[src/rtl/crg_switch_sequencer.sv]
// -----------------------------------------------------------------------------
// crg_switch_sequencer
//
// Control-side sequencer for the clock/reset generator. It takes one software
// clock-switch request at a time over a valid/ready handshake and walks the
// addressed channel through a safe switch:
//   gate (en low) -> dead time -> source change -> settle -> ungate
//   -> optional reset pulse -> completion pulse.
// A channel's source select only ever changes while that channel is gated.
//
// Ports
//   clk_i        reference clock (single domain)
//   arst_i       asynchronous active-high reset
//   req_valid_i  request valid
//   req_ready_o  request can be accepted (IDLE and DONE only)
//   req_ch_i     target channel index
//   req_sel_i    new source index for the target channel
//   req_rst_i    also pulse the channel's reset request during the switch
//   sel_o        per-channel source select, channel i at [i*SW +: SW]
//   en_o         per-channel clock enable
//   arst_req_o   per-channel reset request
//   busy_o       a switch sequence is in progress
//   done_o       one-cycle completion pulse
//   err_o        one-cycle pulse for a request addressing a missing channel
//
// DEAD_CYCLES, SETTLE_CYCLES and RST_CYCLES must all be at least 1.
// -----------------------------------------------------------------------------
module crg_switch_sequencer #(
    parameter int M             = 4,
    parameter int N             = 8,
    parameter int DEAD_CYCLES   = 8,
    parameter int SETTLE_CYCLES = 8,
    parameter int RST_CYCLES    = 4,
    localparam int SW = (M > 1) ? $clog2(M) : 1,
    localparam int CW = (N > 1) ? $clog2(N) : 1
) (
    input  logic              clk_i,
    input  logic              arst_i,
    input  logic              req_valid_i,
    output logic              req_ready_o,
    input  logic [CW-1:0]     req_ch_i,
    input  logic [SW-1:0]     req_sel_i,
    input  logic              req_rst_i,
    output logic [N*SW-1:0]   sel_o,
    output logic [N-1:0]      en_o,
    output logic [N-1:0]      arst_req_o,
    output logic              busy_o,
    output logic              done_o,
    output logic              err_o
);

    localparam int MAX_DS = (DEAD_CYCLES > SETTLE_CYCLES) ? DEAD_CYCLES : SETTLE_CYCLES;
    localparam int MAX_C  = (MAX_DS > RST_CYCLES) ? MAX_DS : RST_CYCLES;
    localparam int CNT_W  = $clog2(MAX_C + 1);

    localparam logic [CNT_W-1:0] CNT_ONE    = CNT_W'(1);
    localparam logic [CNT_W-1:0] CNT_DEAD   = CNT_W'(DEAD_CYCLES);
    localparam logic [CNT_W-1:0] CNT_SETTLE = CNT_W'(SETTLE_CYCLES);
    localparam logic [CNT_W-1:0] CNT_RST    = CNT_W'(RST_CYCLES);
    localparam logic [CW:0]      N_LIM      = (CW + 1)'(N);

    typedef enum logic [2:0] {
        S_IDLE,
        S_DEAD,
        S_SETTLE,
        S_RESET,
        S_DONE
    } state_t;

    // Control state (asynchronously reset)
    state_t            state_q, state_d;
    logic [CNT_W-1:0]  cnt_q, cnt_d;
    logic [N*SW-1:0]   sel_q, sel_d;
    logic [N-1:0]      en_q, en_d;
    logic [N-1:0]      arst_req_q, arst_req_d;
    logic              busy_q, busy_d;
    logic              done_q, done_d;
    logic              err_q, err_d;
    logic              ready_q, ready_d;
    // A request accepted at the previous edge, classified at acceptance time.
    logic              pend_full_q, pend_full_d;
    logic              pend_done_q, pend_done_d;
    logic              pend_err_q, pend_err_d;

    // Latched request (plain data, no reset needed)
    logic [CW-1:0]     req_ch_q, req_ch_d;
    logic [SW-1:0]     req_sel_q, req_sel_d;
    logic              req_rst_q, req_rst_d;

    logic              accept;
    logic              ch_invalid;
    logic              is_noop;
    logic [SW-1:0]     cur_sel;
    logic [N-1:0]      ch_hit;

    assign accept     = req_valid_i && ready_q;
    assign ch_invalid = ({1'b0, req_ch_i} >= N_LIM);
    assign is_noop    = !ch_invalid && (req_sel_i == cur_sel) && !req_rst_i;

    // Current source of the requested channel; loop avoids an out-of-range
    // select when the request addresses a channel that does not exist.
    always_comb begin
        cur_sel = '0;
        for (int i = 0; i < N; i++) begin
            if (req_ch_i == CW'(i)) begin
                cur_sel = sel_q[i*SW +: SW];
            end
        end
    end

    // One-hot of the latched channel; all per-channel updates go through it so
    // untouched channels simply hold.
    always_comb begin
        ch_hit = '0;
        for (int i = 0; i < N; i++) begin
            ch_hit[i] = (req_ch_q == CW'(i));
        end
    end

    always_comb begin
        req_ch_d  = accept ? req_ch_i  : req_ch_q;
        req_sel_d = accept ? req_sel_i : req_sel_q;
        req_rst_d = accept ? req_rst_i : req_rst_q;
    end

    always_comb begin
        state_d     = state_q;
        cnt_d       = cnt_q;
        sel_d       = sel_q;
        en_d        = en_q;
        arst_req_d  = arst_req_q;
        busy_d      = busy_q;
        ready_d     = ready_q;
        // No-op and invalid requests complete one edge after acceptance.
        done_d      = pend_done_q;
        err_d       = pend_err_q;
        pend_full_d = 1'b0;
        pend_done_d = 1'b0;
        pend_err_d  = 1'b0;

        case (state_q)
            S_IDLE: begin
                if (pend_full_q) begin
                    en_d       = en_q & ~ch_hit;
                    arst_req_d = (arst_req_q & ~ch_hit) | (ch_hit & {N{req_rst_q}});
                    busy_d     = 1'b1;
                    ready_d    = 1'b0;
                    cnt_d      = CNT_DEAD;
                    state_d    = S_DEAD;
                end
            end
            S_DEAD: begin
                if (cnt_q == CNT_ONE) begin
                    for (int i = 0; i < N; i++) begin
                        if (ch_hit[i]) begin
                            sel_d[i*SW +: SW] = req_sel_q;
                        end
                    end
                    cnt_d   = CNT_SETTLE;
                    state_d = S_SETTLE;
                end else begin
                    cnt_d = cnt_q - CNT_ONE;
                end
            end
            S_SETTLE: begin
                if (cnt_q == CNT_ONE) begin
                    en_d = en_q | ch_hit;
                    if (req_rst_q) begin
                        cnt_d   = CNT_RST;
                        state_d = S_RESET;
                    end else begin
                        ready_d = 1'b1;
                        state_d = S_DONE;
                    end
                end else begin
                    cnt_d = cnt_q - CNT_ONE;
                end
            end
            S_RESET: begin
                if (cnt_q == CNT_ONE) begin
                    arst_req_d = arst_req_q & ~ch_hit;
                    ready_d    = 1'b1;
                    state_d    = S_DONE;
                end else begin
                    cnt_d = cnt_q - CNT_ONE;
                end
            end
            S_DONE: begin
                // Ready is already high here, so the next request can be
                // taken on the same edge that raises done.
                done_d  = 1'b1;
                busy_d  = 1'b0;
                state_d = S_IDLE;
            end
            default: begin
                state_d = S_IDLE;
            end
        endcase

        if (accept) begin
            if (ch_invalid) begin
                pend_done_d = 1'b1;
                pend_err_d  = 1'b1;
            end else if (is_noop) begin
                pend_done_d = 1'b1;
            end else begin
                pend_full_d = 1'b1;
                ready_d     = 1'b0;
            end
        end
    end

    always_ff @(posedge clk_i or posedge arst_i) begin
        if (arst_i) begin
            state_q     <= S_IDLE;
            cnt_q       <= '0;
            sel_q       <= '0;
            en_q        <= '1;
            arst_req_q  <= '0;
            busy_q      <= 1'b0;
            done_q      <= 1'b0;
            err_q       <= 1'b0;
            ready_q     <= 1'b1;
            pend_full_q <= 1'b0;
            pend_done_q <= 1'b0;
            pend_err_q  <= 1'b0;
        end else begin
            state_q     <= state_d;
            cnt_q       <= cnt_d;
            sel_q       <= sel_d;
            en_q        <= en_d;
            arst_req_q  <= arst_req_d;
            busy_q      <= busy_d;
            done_q      <= done_d;
            err_q       <= err_d;
            ready_q     <= ready_d;
            pend_full_q <= pend_full_d;
            pend_done_q <= pend_done_d;
            pend_err_q  <= pend_err_d;
        end
    end

    always_ff @(posedge clk_i) begin
        req_ch_q  <= req_ch_d;
        req_sel_q <= req_sel_d;
        req_rst_q <= req_rst_d;
    end

    assign req_ready_o = ready_q;
    assign sel_o       = sel_q;
    assign en_o        = en_q;
    assign arst_req_o  = arst_req_q;
    assign busy_o      = busy_q;
    assign done_o      = done_q;
    assign err_o       = err_q;

endmodule

[config.mk]
export PLATFORM = ihp-sg13g2
export DESIGN_NAME = crg_switch_sequencer
export DESIGN_NICKNAME = d
export VERILOG_FILES = /design/src/rtl/crg_switch_sequencer.sv
export SDC_FILE = /design/constraint.sdc
export NUM_CORES = 1
export LEC_CHECK = 0
export ABC_AREA = 1
export BUFFER_PORTS_ARGS = -buffer_cell sg13g2_buf_2
export CAP_MARGIN = 20
export CORE_UTILIZATION = 35
export CTS_CLUSTER_DIAMETER = 100
export DETAILED_ROUTE_END_ITERATION = 7
export GPL_TIMING_DRIVEN = 0
export HOLD_SLACK_MARGIN = 0.05
export MAX_ROUTING_LAYER = Metal4
export PLACE_DENSITY_LB_ADDON = 0.3
export SYNTH_ARGS = -nofsm -noshare
export SYNTH_HDL_FRONTEND = slang
export SYNTH_SLANG_ARGS = --single-unit
[constraint.sdc]
create_clock -name clk_i -period 2.4 [get_ports clk_i]
set_clock_uncertainty 0.05 [all_clocks]
set_input_delay 0.12 -clock clk_i [delete_from_list [all_inputs] [get_ports clk_i]]
set_output_delay 0.12 -clock clk_i [all_outputs]
set_load 0.1 [all_outputs]
* Word-level counts from Yosys, hierarchy flattened
Cells that the tools add are included.
Storage, ports and cells: register bits 50, bits of input ports 9, output and inout bits 36, logic and storage cells 116
Cells by class: $add $sub $neg 1, equal/unequal tests 26, multiplexer cells 40, bitwise operators 6, reduce and logical (&&, ||, !) cells 23
Operator list (number):
- $mux 8 | 4
- $pmux 8 s2 | 2
- $reduce_and 3->1 | 10
- $eq 3x3->1 const B | 9
- $and 8x8->8 | 3
- $mux 4 | 5
- $eq 3x2->1 const B | 6
- $mux 2 | 8
- $or 8x8->8 | 2
- $pmux 4 s4 | 1
- $mux 3 | 5
- $mux 1 | 12
- $pmux 3 s4 | 1
- $ne 2x2->1 const B | 5
- $eq 3x1->1 const B | 3
- $logic_not 3->1 | 3
- $not 8->8 | 1
- $reduce_and 4->1 | 2
- $reduce_bool 2->1 | 3
- $eq 4x1->1 const B | 1
- $reduce_bool 4->1 | 1
- $sub 4x1->4 const B | 1
- $ne 3x3->1 const B | 1
- $pmux 1 s3 | 1
- 5 further kinds | 6

* Logic depth before layout (Yosys ltp)
Gate-level depths: netlist (run 1).
depth after elaboration 13, gate-level depth with buffers 11, mapped depth without buffers 11

* Least setup slack after synthesis (run 1)
Ideal clock, no wire load.
path type reg-to-reg, from register sel_q[10], in the netlist sel_o[10], to register ready_q, in the netlist req_ready_o, arrival time 0.993 ns, path slack 1.237 ns, cell stages (with the launch flop) 10, buffers on the path 0, clock period less this slack 1.163 ns, cell sequence dfrbpq_1 -> nand4_1 -> nand2_1 -> nor2_1 -> nand3_1 -> nand2_1 -> nor2b_1 -> nand2_1 -> nand2_1 -> nand2_1
On the way: cells in the longest elaborated chain, start to end 7
RTL lines:
- start, declared | line 73 | logic [N*SW-1:0] sel_q, sel_d;
- start signal, assigned | line 230 | sel_q <= sel_d;
- $mux 2 (3 in a row) | line 105 | if (req_ch_i == CW'(i)) begin
- $eq 2x2->1 | line 98 | assign is_noop = !ch_invalid && (req_sel_i == cur_sel) && !req_rst_i;
- $logic_and 1x1->1 | line 98
- $mux 1 | line 204 | end else if (is_noop) begin
- $mux 1 | line 200 | if (accept) begin
- end signal, assigned | line 236 | ready_q <= ready_d;
- end, declared | line 79 | logic ready_q, ready_d;
Every way passes these cells. A chain may end at the register's enable or synchronous reset.

* Final worst setup path (run 1)
from register state_q[2], to register cnt_q[3]
On the way: cells in the longest elaborated chain, start to end 3
RTL lines:
- start, declared | line 71 | state_t state_q, state_d;
- start signal, assigned | line 228 | state_q <= state_d;
- $eq 3x2->1, or another cell as far along | line 141 | case (state_q)
- $ne 3x3->1 (no source line), or another cell as far along
- $reduce_and 4->1 (no source line)
- end signal, assigned | line 229 | cnt_q <= cnt_d;
- end, declared | line 72 | logic [CNT_W-1:0] cnt_q, cnt_d;
Parallel ways exist; a longest one is shown, timed or not.

==> results of run 1 <==
-- layout make-up --
class / instances / area [µm²]
tie cells: 7 / 50.8
plain buffers: 5 / 39.9
flip-flops and latches: 50 / 2450
multi-input cells: 196 / 1630
fillers: 745 / 6660
inverters: 30 / 174
clock buffers: 9 / 131
clock inverters: 6 / 32.7
repair buffers: 57 / 517
-- cells in the mapped netlist, drive strengths merged, types with 2 or more instances --
cell type | number | area, µm²
nand4 | 5 | 54.4
nor2b | 4 | 39.9
a21oi | 7 | 63.5
nand3 | 12 | 109
a21o | 2 | 25.4
nand2 | 93 | 689
inv | 30 | 174
buf | 5 | 39.9
nand2b | 2 | 18.1
dfrbpq | 50 | 2450
nor3 | 10 | 90.7
o21ai | 43 | 390
nor2 | 15 | 109
-- worst paths after layout --
check / start / to / slack [ns]
setup / recovery: state_q[2] / cnt_q[3] / 1.04
hold / removal: req_ch_i[0] / req_ch_q[0] / 0.07
setup reg to reg: state_q[2] / cnt_q[3] / 1.04
hold reg to reg: pend_done_q / done_o / 0.23
max in group asynchronous: arst_i / en_o[6] / 1.55
min in group asynchronous: arst_i / cnt_q[3] / 0.18
-- worst max-delay path, stage by stage, from the launching register on --
cell      delay, ns
dfrbpq_1       0.26
inv_4          0.05
nand2_2        0.05
inv_2          0.04
nand2_2        0.04
nand2_2        0.06
buf_1          0.15
nand3_1        0.12
nand3_1        0.22
o21ai_1        0.14
o21ai_1        0.07
-- sequential cells by signal (all words and copies together), names as in the netlist --
name / count
arst_req_o: 8
busy_o: 1
cnt_q: 4
done_o: 1
en_o: 8
pend_done_q: 1
pend_full_q: 1
req_ch_q: 3
req_ready_o: 1
req_rst_q: 1
req_sel_q: 2
sel_o: 16
state_q: 3
-- per-stage QoR --
stage | setup WS, ns | util, % | power (mW)
global placement | 0.890 | 40.5 | 1.16
global route | 0.900 | 43.0 | 1.52
detailed placement | 1.07 | 41.2 | 1.16
finish | 1.04 | 43.0 | 1.48
floorplan | 1.24 | - | 1.15
CTS | 1.05 | 43.0 | 1.49
-- cell families (layout without fill, tap and decap cells) --
group,Yosys count,count (layout),synth area share (%)
compound gates,53,53,11.4
flops,50,50,56.8
buf+inv,35,107,4.96
other cells,2,7,0.337
xor+xnor,1,1,0.337
mux,1,1,0.463
simple gates,141,141,25.7
-- power breakdown --
group / total [mW] / internal, mW / switching [mW]
Clock: 0.328 / 0.146 / 0.182
Combinational: 0.0332 / 0.0100 / 0.0232
Sequential: 1.11 / 1.11 / 0
Total: 1.48 / 1.27 / 0.205
-- per-layer routing --
metal	wire [µm]	GRT usage [%]
Metal3	3900	9.11
Metal4	74	0
Metal2	4040	12.3
Metal5	0	-
-- timing repair --
item,in CTS,in global routing
gates resized for setup,0,0
hold buffers,3,0
endpoints found under the hold margin,3,0
==> metrics.md, run 1 <==
| Metric | Value |
|---|---|
| Outcome | `finished clean` |
| Mapped Cells | `283` |
| Gr usage total | `7.33%` |
| Num rows | `28` |
| Cell depth of the worst hold path | `3` |
| CTS H-tree lvls | `3` |
| Post-DR wirelength/cell | `22.3 µm` |
| Die Y | `146 µm` |
| Global-route wire length before repair | `12.5 mm` |
| Ports | `45` |
| Top FF cell, synth | `dfrbpq_1` |
| Hold Slack | `approximately 0.073 ns` |
| Max cap viols | `0` |
| Reg2Reg Depth | `10` |
| Worst slew pin tran | `0.294 ns` |
| WL final | `~8.0 mm` |
| Overflow left after global routing | `0` |
| Startpoint types | `flop` |
| Highest Clock Rate | `0.736 GHz` |
| Relative slew margins | `88.3%` |
| Initial Util | `36.9%` |
| Worst EP required | `2.46 ns` |
| Power Density | `293 mW/mm²` |
| Post-route cell area | `0.00503 mm²` |
| Fin nets | `365` |
| DRC Markers | `0` |
| Crit path max fanout | `8` |
| Share of cells above drive strength 1 | `17.5%` |
| Sequential share of the synthesized area | `~57%` |
| Placed insts | `roughly 340` |
| Seq cells post-synth | `50` |
| Unique cell type count in the Yosys netlist | `23` |
| Crit path DAT | `1.42 ns` |
| Clock transition at the registers of the reported paths | `0.05 ns` |
| Antenna Cells | `0` |
| Min-Delay Path Class | `in2reg` |
| Post-DRT Antenna Nets | `0` |
| Port Buffer Count | `42` |
| HPWL Detailed | `roughly 6.3 mm` |
| Via/cell ratio | `5.49` |
| Clock tree sinks | `50` |
| Yosys warnings | `1` |
| Max-fanout violation count | `0` |
| Die area | `0.0213 mm²` |
| Min Tclk post-route | `1.36 ns` |
| Most frequent cells in the layout | `nand2_1, dfrbpq_1, buf_2` |
| Synth-to-layout area growth | `16.6%` |
| Final period util | `between 50% and 60%` |
| Syn avg cell area | `around 15 µm²` |
| Initial drt markers | `98` |
| Die Wd | `~150 µm` |
| TritonCTS Buffers | `9` |
| Area after DPL | `around 0.0048 mm²` |
| Hold violation count in the final report | `0` |
| Worst setup EP type | `flop` |
| Vias | `about 2,000` |
| Largest net degree at the start of global routing | `9` |
| Core Box Area | `approximately 0.012 mm²` |
| # Post-CTS Setup Buffers | `0` |
| Setup TNS | `0 ns` |
| Tapcells | `0` |
| Commonest non-fill, non-tap cell in the layout | `nand2_1` |
| Final-report setup violation count | `0` |
| Root Buffer | `buf_4` |
| Worst skew pair latency | `0.23 ns` |
| Final std cells w/o fill | `360` |
| Vias in the first global route | `2,002` |
| Max IR drop VDD | `3450 µV` |
| Placer Congestion | `about 0.61` |
| Initial antenna violation count | `0` |
| CTS tree | `built` |
| Largest buffer count on any clock path | `2` |
| Leakage power | `430 nW` |
| Drt pass-1 iters | `4` |
| Slew Viols, Final | `0` |
| Unrepaired setup endpoints after global routing | `false` |
| Syn Std Cell Area | `0.00431 mm²` |
| Crit Path Class | `reg2reg` |
Note: power is estimated with default switching activity, not from simulation.
==> inputs of run 2 (changes only) <==
==> constraint.sdc (replaced) <==
create_clock -name clk_i -period 1.33 [get_ports clk_i]
set_clock_uncertainty 0.05 [all_clocks]
set_input_delay 0.0665 -clock clk_i [delete_from_list [all_inputs] [get_ports clk_i]]
set_output_delay 0.0665 -clock clk_i [all_outputs]
set_load 0.1 [all_outputs]
==> run 2 against run 1 <==
Compared with the run above:
- via count up 0.71%
- die area is the same
- first-iteration DRC count grew 6.1%
- wire length is 1.1% higher
- register-to-register slack got worse by 0.95 ns
- hold slack better by 0.011 ns
- critical path type unchanged
==> metrics.md, run 2 (same netlist as run 1, synthesis figures left out) <==
| Metric | Value |
|---|---|
| Die Wd | `146 µm` |
| Largest buffer count on any clock path | `2` |
| Root Buffer | `buf_4` |
| Post-DR wirelength/cell | `22.2 µm` |
| Die Y | `146 µm` |
| Commonest non-fill, non-tap cell in the layout | `nand2_1` |
| Hold Slack | `0.0837 ns` |
| Hold Path End | `req_ch_q[0]` |
| Initial Util | `36.9%` |
| Cell mode on critical path | `nand2_2` |
| Clock tree sinks | `50` |
| Final setup margin | `0.0953 ns` |
| Overflow left after global routing | `0` |
| CP max stage delay | `0.23 ns` |
| Final period util | `92.8%` |
| Reg2Reg Depth | `10` |
| Worst reg-to-reg setup slack | `0.1 ns` |
| CTS H-tree lvls | `3` |
| Critical path's slowest cell | `dfrbpq_1` |
| Critical R2R Launch | `state_q[1]` |
| Min Tclk post-route | `1.23 ns` |
| Fin nets | `371` |
| Post-DRT Antenna Nets | `0` |
| Metal4 WL | `76 µm` |
| Relative slew margins | `88.3%` |
| Metal2 Routed Length | `4.13 mm` |
| Startpoint types | `flop` |
| Share of cells above drive strength 1 | `18.0%` |
| Crit Path Class | `reg2reg` |
| Worst slew pin tran | `0.294 ns` |
| Placer Congestion | `between 0.6 and 0.7` |
| TritonCTS Buffers | `9` |
| Combinational Power Share | `2.4%` |
| Worst setup EP type | `flop` |
| Vias in the first global route | `2,013` |
| Cell depth of the worst hold path | `4` |
| Max cap viols | `0` |
| Setup TNS | `0 ns` |
| Clk pwr share | `22.2%` |
| Crit path DAT | `1.28 ns` |
| Gr usage total | `under 10%` |
| GR Util Metal3 | `9.07%` |
| Switch Pwr | `approximately 0.37 mW` |
| HPWL Detailed | `between 6 and 7 mm` |
| Initial antenna violation count | `0` |
| GR peak layer | `Metal2` |
| Pre-CTS setup slack | `-0.00351 ns` |
| Leakage power | `428 nW` |
| Metal4 GRT Util | `0%` |
| Metal3 Wirelength | `3.90 mm` |
| Max IR drop VDD | `a little over 6000 µV` |
| Ports | `45` |
| Die area | `0.0213 mm²` |
| Synth-to-layout area growth | `18.2%` |
| Vias | `1,990` |
| Clock transition at the registers of the reported paths | `0.05 ns` |
| Antenna Cells | `0` |
| Initial drt markers | `104` |
| Switching Fraction | `13.9%` |
| WL final | `8.11 mm` |
| Via/cell ratio | `between 5 and 6` |
| Num rows | `28` |
| Slew Viols, Final | `0` |
| Largest net degree at the start of global routing | `9` |
| Hold Crit Start | `req_valid_i` |
| Drt pass-1 iters | `4` |
| Power Density | `523 mW/mm²` |
| GR Util Metal2 | `12.4%` |
| Cell Int Power | `~2.3 mW` |
| Max-fanout violation count | `0` |
| Highest Clock Rate | `around 0.81 GHz` |
| CTS tree | `built` |
| Flop pwr share | `approximately three quarters` |
| Min-Delay Path Class | `in2reg` |
| Worst EP required | `between 1 and 1.5 ns` |
| Core Box Area | `0.0117 mm²` |
| Global-route wire length before repair | `12.5 mm` |
| Unrepaired setup endpoints after global routing | `false` |
| Outcome | `finished clean` |
| Most frequent cells in the layout | `nand2_1, dfrbpq_1, buf_2` |
| Crit Reg-Reg Endpoint | `cnt_q[3]` |
| Crit path max fanout | `8` |
| Tapcells | `0` |
| Max reg flops | `16` |
| Hold violation count in the final report | `0` |
| Final-report setup violation count | `0` |
| Worst skew pair latency | `0.23 ns` |
| DRC Markers | `0` |
| Critical path, cell by cell | `nand2_2, inv_2, nand2_2, nand2_2, buf_2, nand3_1, nand3_1, buf_2, o21ai_1, o21ai_1` |
| Port Buffer Count | `42` |
## run 2: changes by cell type in the layout (fill, tap and decap cells not counted), sizes merged
cell,previous run,this run
buf,68,72
dlygate4sd3,3,5
## run 2: worst max path at each step
| stage | slack (ns) | cells after the start | end | startpoint |
|---|---|---|---|---|
| floorplan | 0.17 | 9 | req_ready_o | sel_o[10] |
| global placement | -0.13 | 2 | en_o[5] | arst_i |
| detailed placement | -0.004 | 10 | cnt_q[3] | state_q[2] |
| CTS | 0.002 | 9 | cnt_q[2] | state_q[1] |
| global route | 0.003 | 10 | cnt_q[3] | state_q[1] |
| finish | 0.1 | 10 | cnt_q[3] | state_q[1] |
## run 2: worst max-delay path, delay by kind of cell, from the launching register on
family,cells,cell delay [ns]
AO/OA/AOI/OAI,2,0.14
buffers and inverters,3,0.27
flip-flops,1,0.23
AND/OR/NAND/NOR,5,0.40
## run 2: metal layers
metal   share of wire (%)  vias up
Metal4               0.94        0
Metal5                  0        -
Metal2                 51      864
Metal1                  -     1110
Metal3                 48       16
## run 2: stage by stage
| stage | power (mW) | cells | area, µm² | util (%) |
|---|---|---|---|---|
| after CTS | 2.69 | 362 | 5060 | 43.3 |
| after floorplan | 2.07 | 288 | 4350 | - |
| after global routing | 2.74 | 366 | 5100 | 43.6 |
| after global placement | 2.09 | 330 | 4730 | 40.5 |
| final | 2.67 | 366 | 5100 | 43.6 |
| after detailed placement | 2.09 | 342 | 4820 | 41.2 |
## run 2: power by group through the flow
stage / sequential, mW / clock [mW] / combinational [mW]
after floorplan: 2.04 / 0 / 0.0315
after global placement: 2.04 / 0 / 0.0477
after detailed placement: 2.04 / 0 / 0.0551
after CTS: 2.01 / 0.612 / 0.0642
after global routing: 2.01 / 0.666 / 0.0713
final: 2.01 / 0.593 / 0.0636
## run 2: timing repair
item / 4_1_cts / 5_1_grt
pin swaps: 1 / 2
setup buffers: 0 / 4
hold buffers: 5 / 0
resized for setup: 1 / 1
setup endpoints to repair: 2 / 4
endpoints found under the hold margin: 6 / 0
## run 2: cell type report
cell class	count	area, µm²
multi-input combinational	196	1630
inverter	30	174
sequential	50	2450
timing repair buffer	63	582
tie	7	50.8
buffer	5	39.9
fill	741	6590
clock buffer	9	131
clock inverter	6	32.7
==> inputs of run 3 (changes only) <==
--- a/config.mk
+++ b/config.mk
@@ -15,6 +15,7 @@
 export HOLD_SLACK_MARGIN = 0.05
 export MAX_ROUTING_LAYER = Metal4
 export PLACE_DENSITY_LB_ADDON = 0.3
+export SETUP_SLACK_MARGIN = 0.2
 export SYNTH_ARGS = -nofsm -noshare
 export SYNTH_HDL_FRONTEND = slang
 export SYNTH_SLANG_ARGS = --single-unit
==> run 3 against run 2 <==
Compared with the run above:
- register-to-register slack improved by 0.13 ns
- clock power rose by 3%
- critical path depth fell by 6
- utilization up 2.1 points
- design area is 4.7% higher
- first-iteration DRC count rose by 35%
- sequential power about the same
- non-clock buffer count grew 12
- highest routed layer unchanged
- worst setup slack better by 0.13 ns
- critical path type unchanged
- combinational power down 0.6%
==> metrics.md, run 3 (same netlist as run 1, synthesis figures left out) <==
| Metric | Value |
|---|---|
| Power Density | `slightly above 500 mW/mm²` |
| Initial drt markers | `140` |
| Vias in the first global route | `slightly above 2,000` |
| Metal4 WL | `73 µm` |
| Max cap viols | `0` |
| Crit path DAT | `1.16 ns` |
| Max-fanout violation count | `0` |
| Most frequent cells in the layout | `nand2_1, buf_2, o21ai_1` |
| Core Box Area | `between 0.01 and 0.015 mm²` |
| Hold violation count in the final report | `0` |
| Die area | `around 0.021 mm²` |
| Largest net degree at the start of global routing | `9` |
| Largest buffer count on any clock path | `2` |
| Startpoint types | `flop` |
| Final-report setup violation count | `0` |
| CTS tree | `built` |
| CP max stage delay | `0.29 ns` |
| Drt pass-1 iters | `4` |
| Worst slew pin tran | `about 0.31 ns` |
| CTS H-tree lvls | `3` |
| Die Y | `146 µm` |
| Critical path, cell by cell | `inv_1, nor3_1, nand2_2, o21ai_1` |
| Commonest non-fill, non-tap cell in the layout | `nand2_1` |
| Num rows | `28` |
| Highest Clock Rate | `0.903 GHz` |
| Min-Delay Path Class | `in2reg` |
| Critical path's top delay family | `simple AND/OR/NAND/NOR gates` |
| Setup TNS | `0 ns` |
| Tapcells | `0` |
| Area after DPL | `0.00483 mm²` |
| HPWL Detailed | `6.27 mm` |
| Metal3 Wirelength | `about 3.9 mm` |
| Post-DR wirelength/cell | `22.3 µm` |
| Min Tclk post-route | `~1.1 ns` |
| WL final | `between 8 and 9 mm` |
| Slew Viols, Final | `0` |
| Share of cells above drive strength 1 | `26.9%` |
| Final period util | `83.2%` |
| Relative slew margins | `87.5%` |
| DRC Markers | `0` |
| Clock transition at the registers of the reported paths | `0.05 ns` |
| Overall Power | `2.68 mW` |
| Root Buffer | `buf_4` |
| Initial Util | `a little under two fifths` |
| Clock tree sinks | `50` |
| Placer Congestion | `0.614` |
| Buf/Inv on CP | `1` |
| Worst EP required | `about 1.4 ns` |
| Antenna Cells | `0` |
| Post-DRT Antenna Nets | `0` |
| Overflow left after global routing | `0` |
| Port Buffer Count | `42` |
| Worst skew pair latency | `0.24 ns` |
| Final Util | `a little under half` |
| Crit path max fanout | `6` |
| Synth-to-layout area growth | `23.8%` |
| Critical path's slowest cell | `nor3_1` |
| Max IR drop VDD | `7870 µV` |
| Gr usage total | `7.36%` |
| Hold Slack | `0.0802 ns` |
| Unrepaired setup endpoints after global routing | `true` |
| Via/cell ratio | `5.47` |
| Leakage power | `around 410 nW` |
| Fin nets | `383` |
| TritonCTS Buffers | `9` |
| Metal2 Routed Length | `approximately 4.4 mm` |
| Vias | `2,073` |
| Ports | `45` |
| Crit Path Class | `reg2reg` |
| Outcome | `finished clean` |
| Post-route cell area | `roughly 0.0053 mm²` |
| Global-route wire length before repair | `12.6 mm` |
| Fill cells | `754` |
| Worst setup EP type | `flop` |
| Max reg flops | `16` |
| Initial antenna violation count | `0` |
| Die Wd | `146 µm` |
[run 3: cell types whose count changed in the layout (fill, tap and decap cells not counted), sizes merged]
cell / before / now
buf: 72 / 85
[run 3: timing repair]
| item | in CTS | in global routing |
|---|---|---|
| hold endpoints to repair | 6 | 0 |
| hold buffers | 5 | 0 |
| setup buffers | 6 | 10 |
| pin swaps | 4 | 8 |
| endpoints found under the setup margin | 37 | 38 |
| gates resized for setup | 7 | 26 |
[run 3: routing by layer]
layer	GRT usage, %	up-vias	share of wire [%]
Metal5	-	-	0
Metal4	0	0	0.86
Metal1	-	1135	-
Metal2	12.9	911	53
Metal3	8.76	27	46
[run 3: path summary, 6_finish.rpt]
check                            start          end  slack (ns)  cells past startpoint
setup / recovery           req_ch_q[1]     sel_o[6]        0.22                      4
hold / removal             req_valid_i  req_ch_q[0]        0.08                      4
setup reg to reg           req_ch_q[1]     sel_o[6]        0.22                      4
hold reg to reg            pend_done_q       done_o        0.23                      1
max in group asynchronous       arst_i     sel_o[8]        0.49                      5
min in group asynchronous       arst_i     sel_o[7]        0.18                      3
[run 3: area by class of cell]
type | count | area (µm²) | share of cell area, %
Buffer | 5 | 45.4 | 0.850
Clock buffer | 10 | 138 | 2.58
Clock inverter | 6 | 32.7 | 0.612
Inverter | 30 | 185 | 3.47
Multi-Input combinational cell | 196 | 1700 | 31.9
Sequential cell | 50 | 2470 | 46.4
Tie cell | 7 | 50.8 | 0.952
Timing Repair Buffer | 75 | 709 | 13.3
[run 3: worst register-to-register path: stages, from the launching register on]
cell and delay, ns:
dfrbpq_1 0.25, inv_1 0.10, nor3_1 0.29, nand2_2 0.18, o21ai_1 0.12
[run 3: metrics by stage]
step,std cells,setup WS (ns)
final,379,0.223
after global placement,330,-0.123
after detailed placement,342,-0.0216
after global routing,379,0.135
after floorplan,288,0.200
after CTS,369,0.178
[run 3: report_power, final]
group          internal [mW]  switching (mW)
clock network          0.271           0.338
registers               2.01               0
logic                 0.0212          0.0420
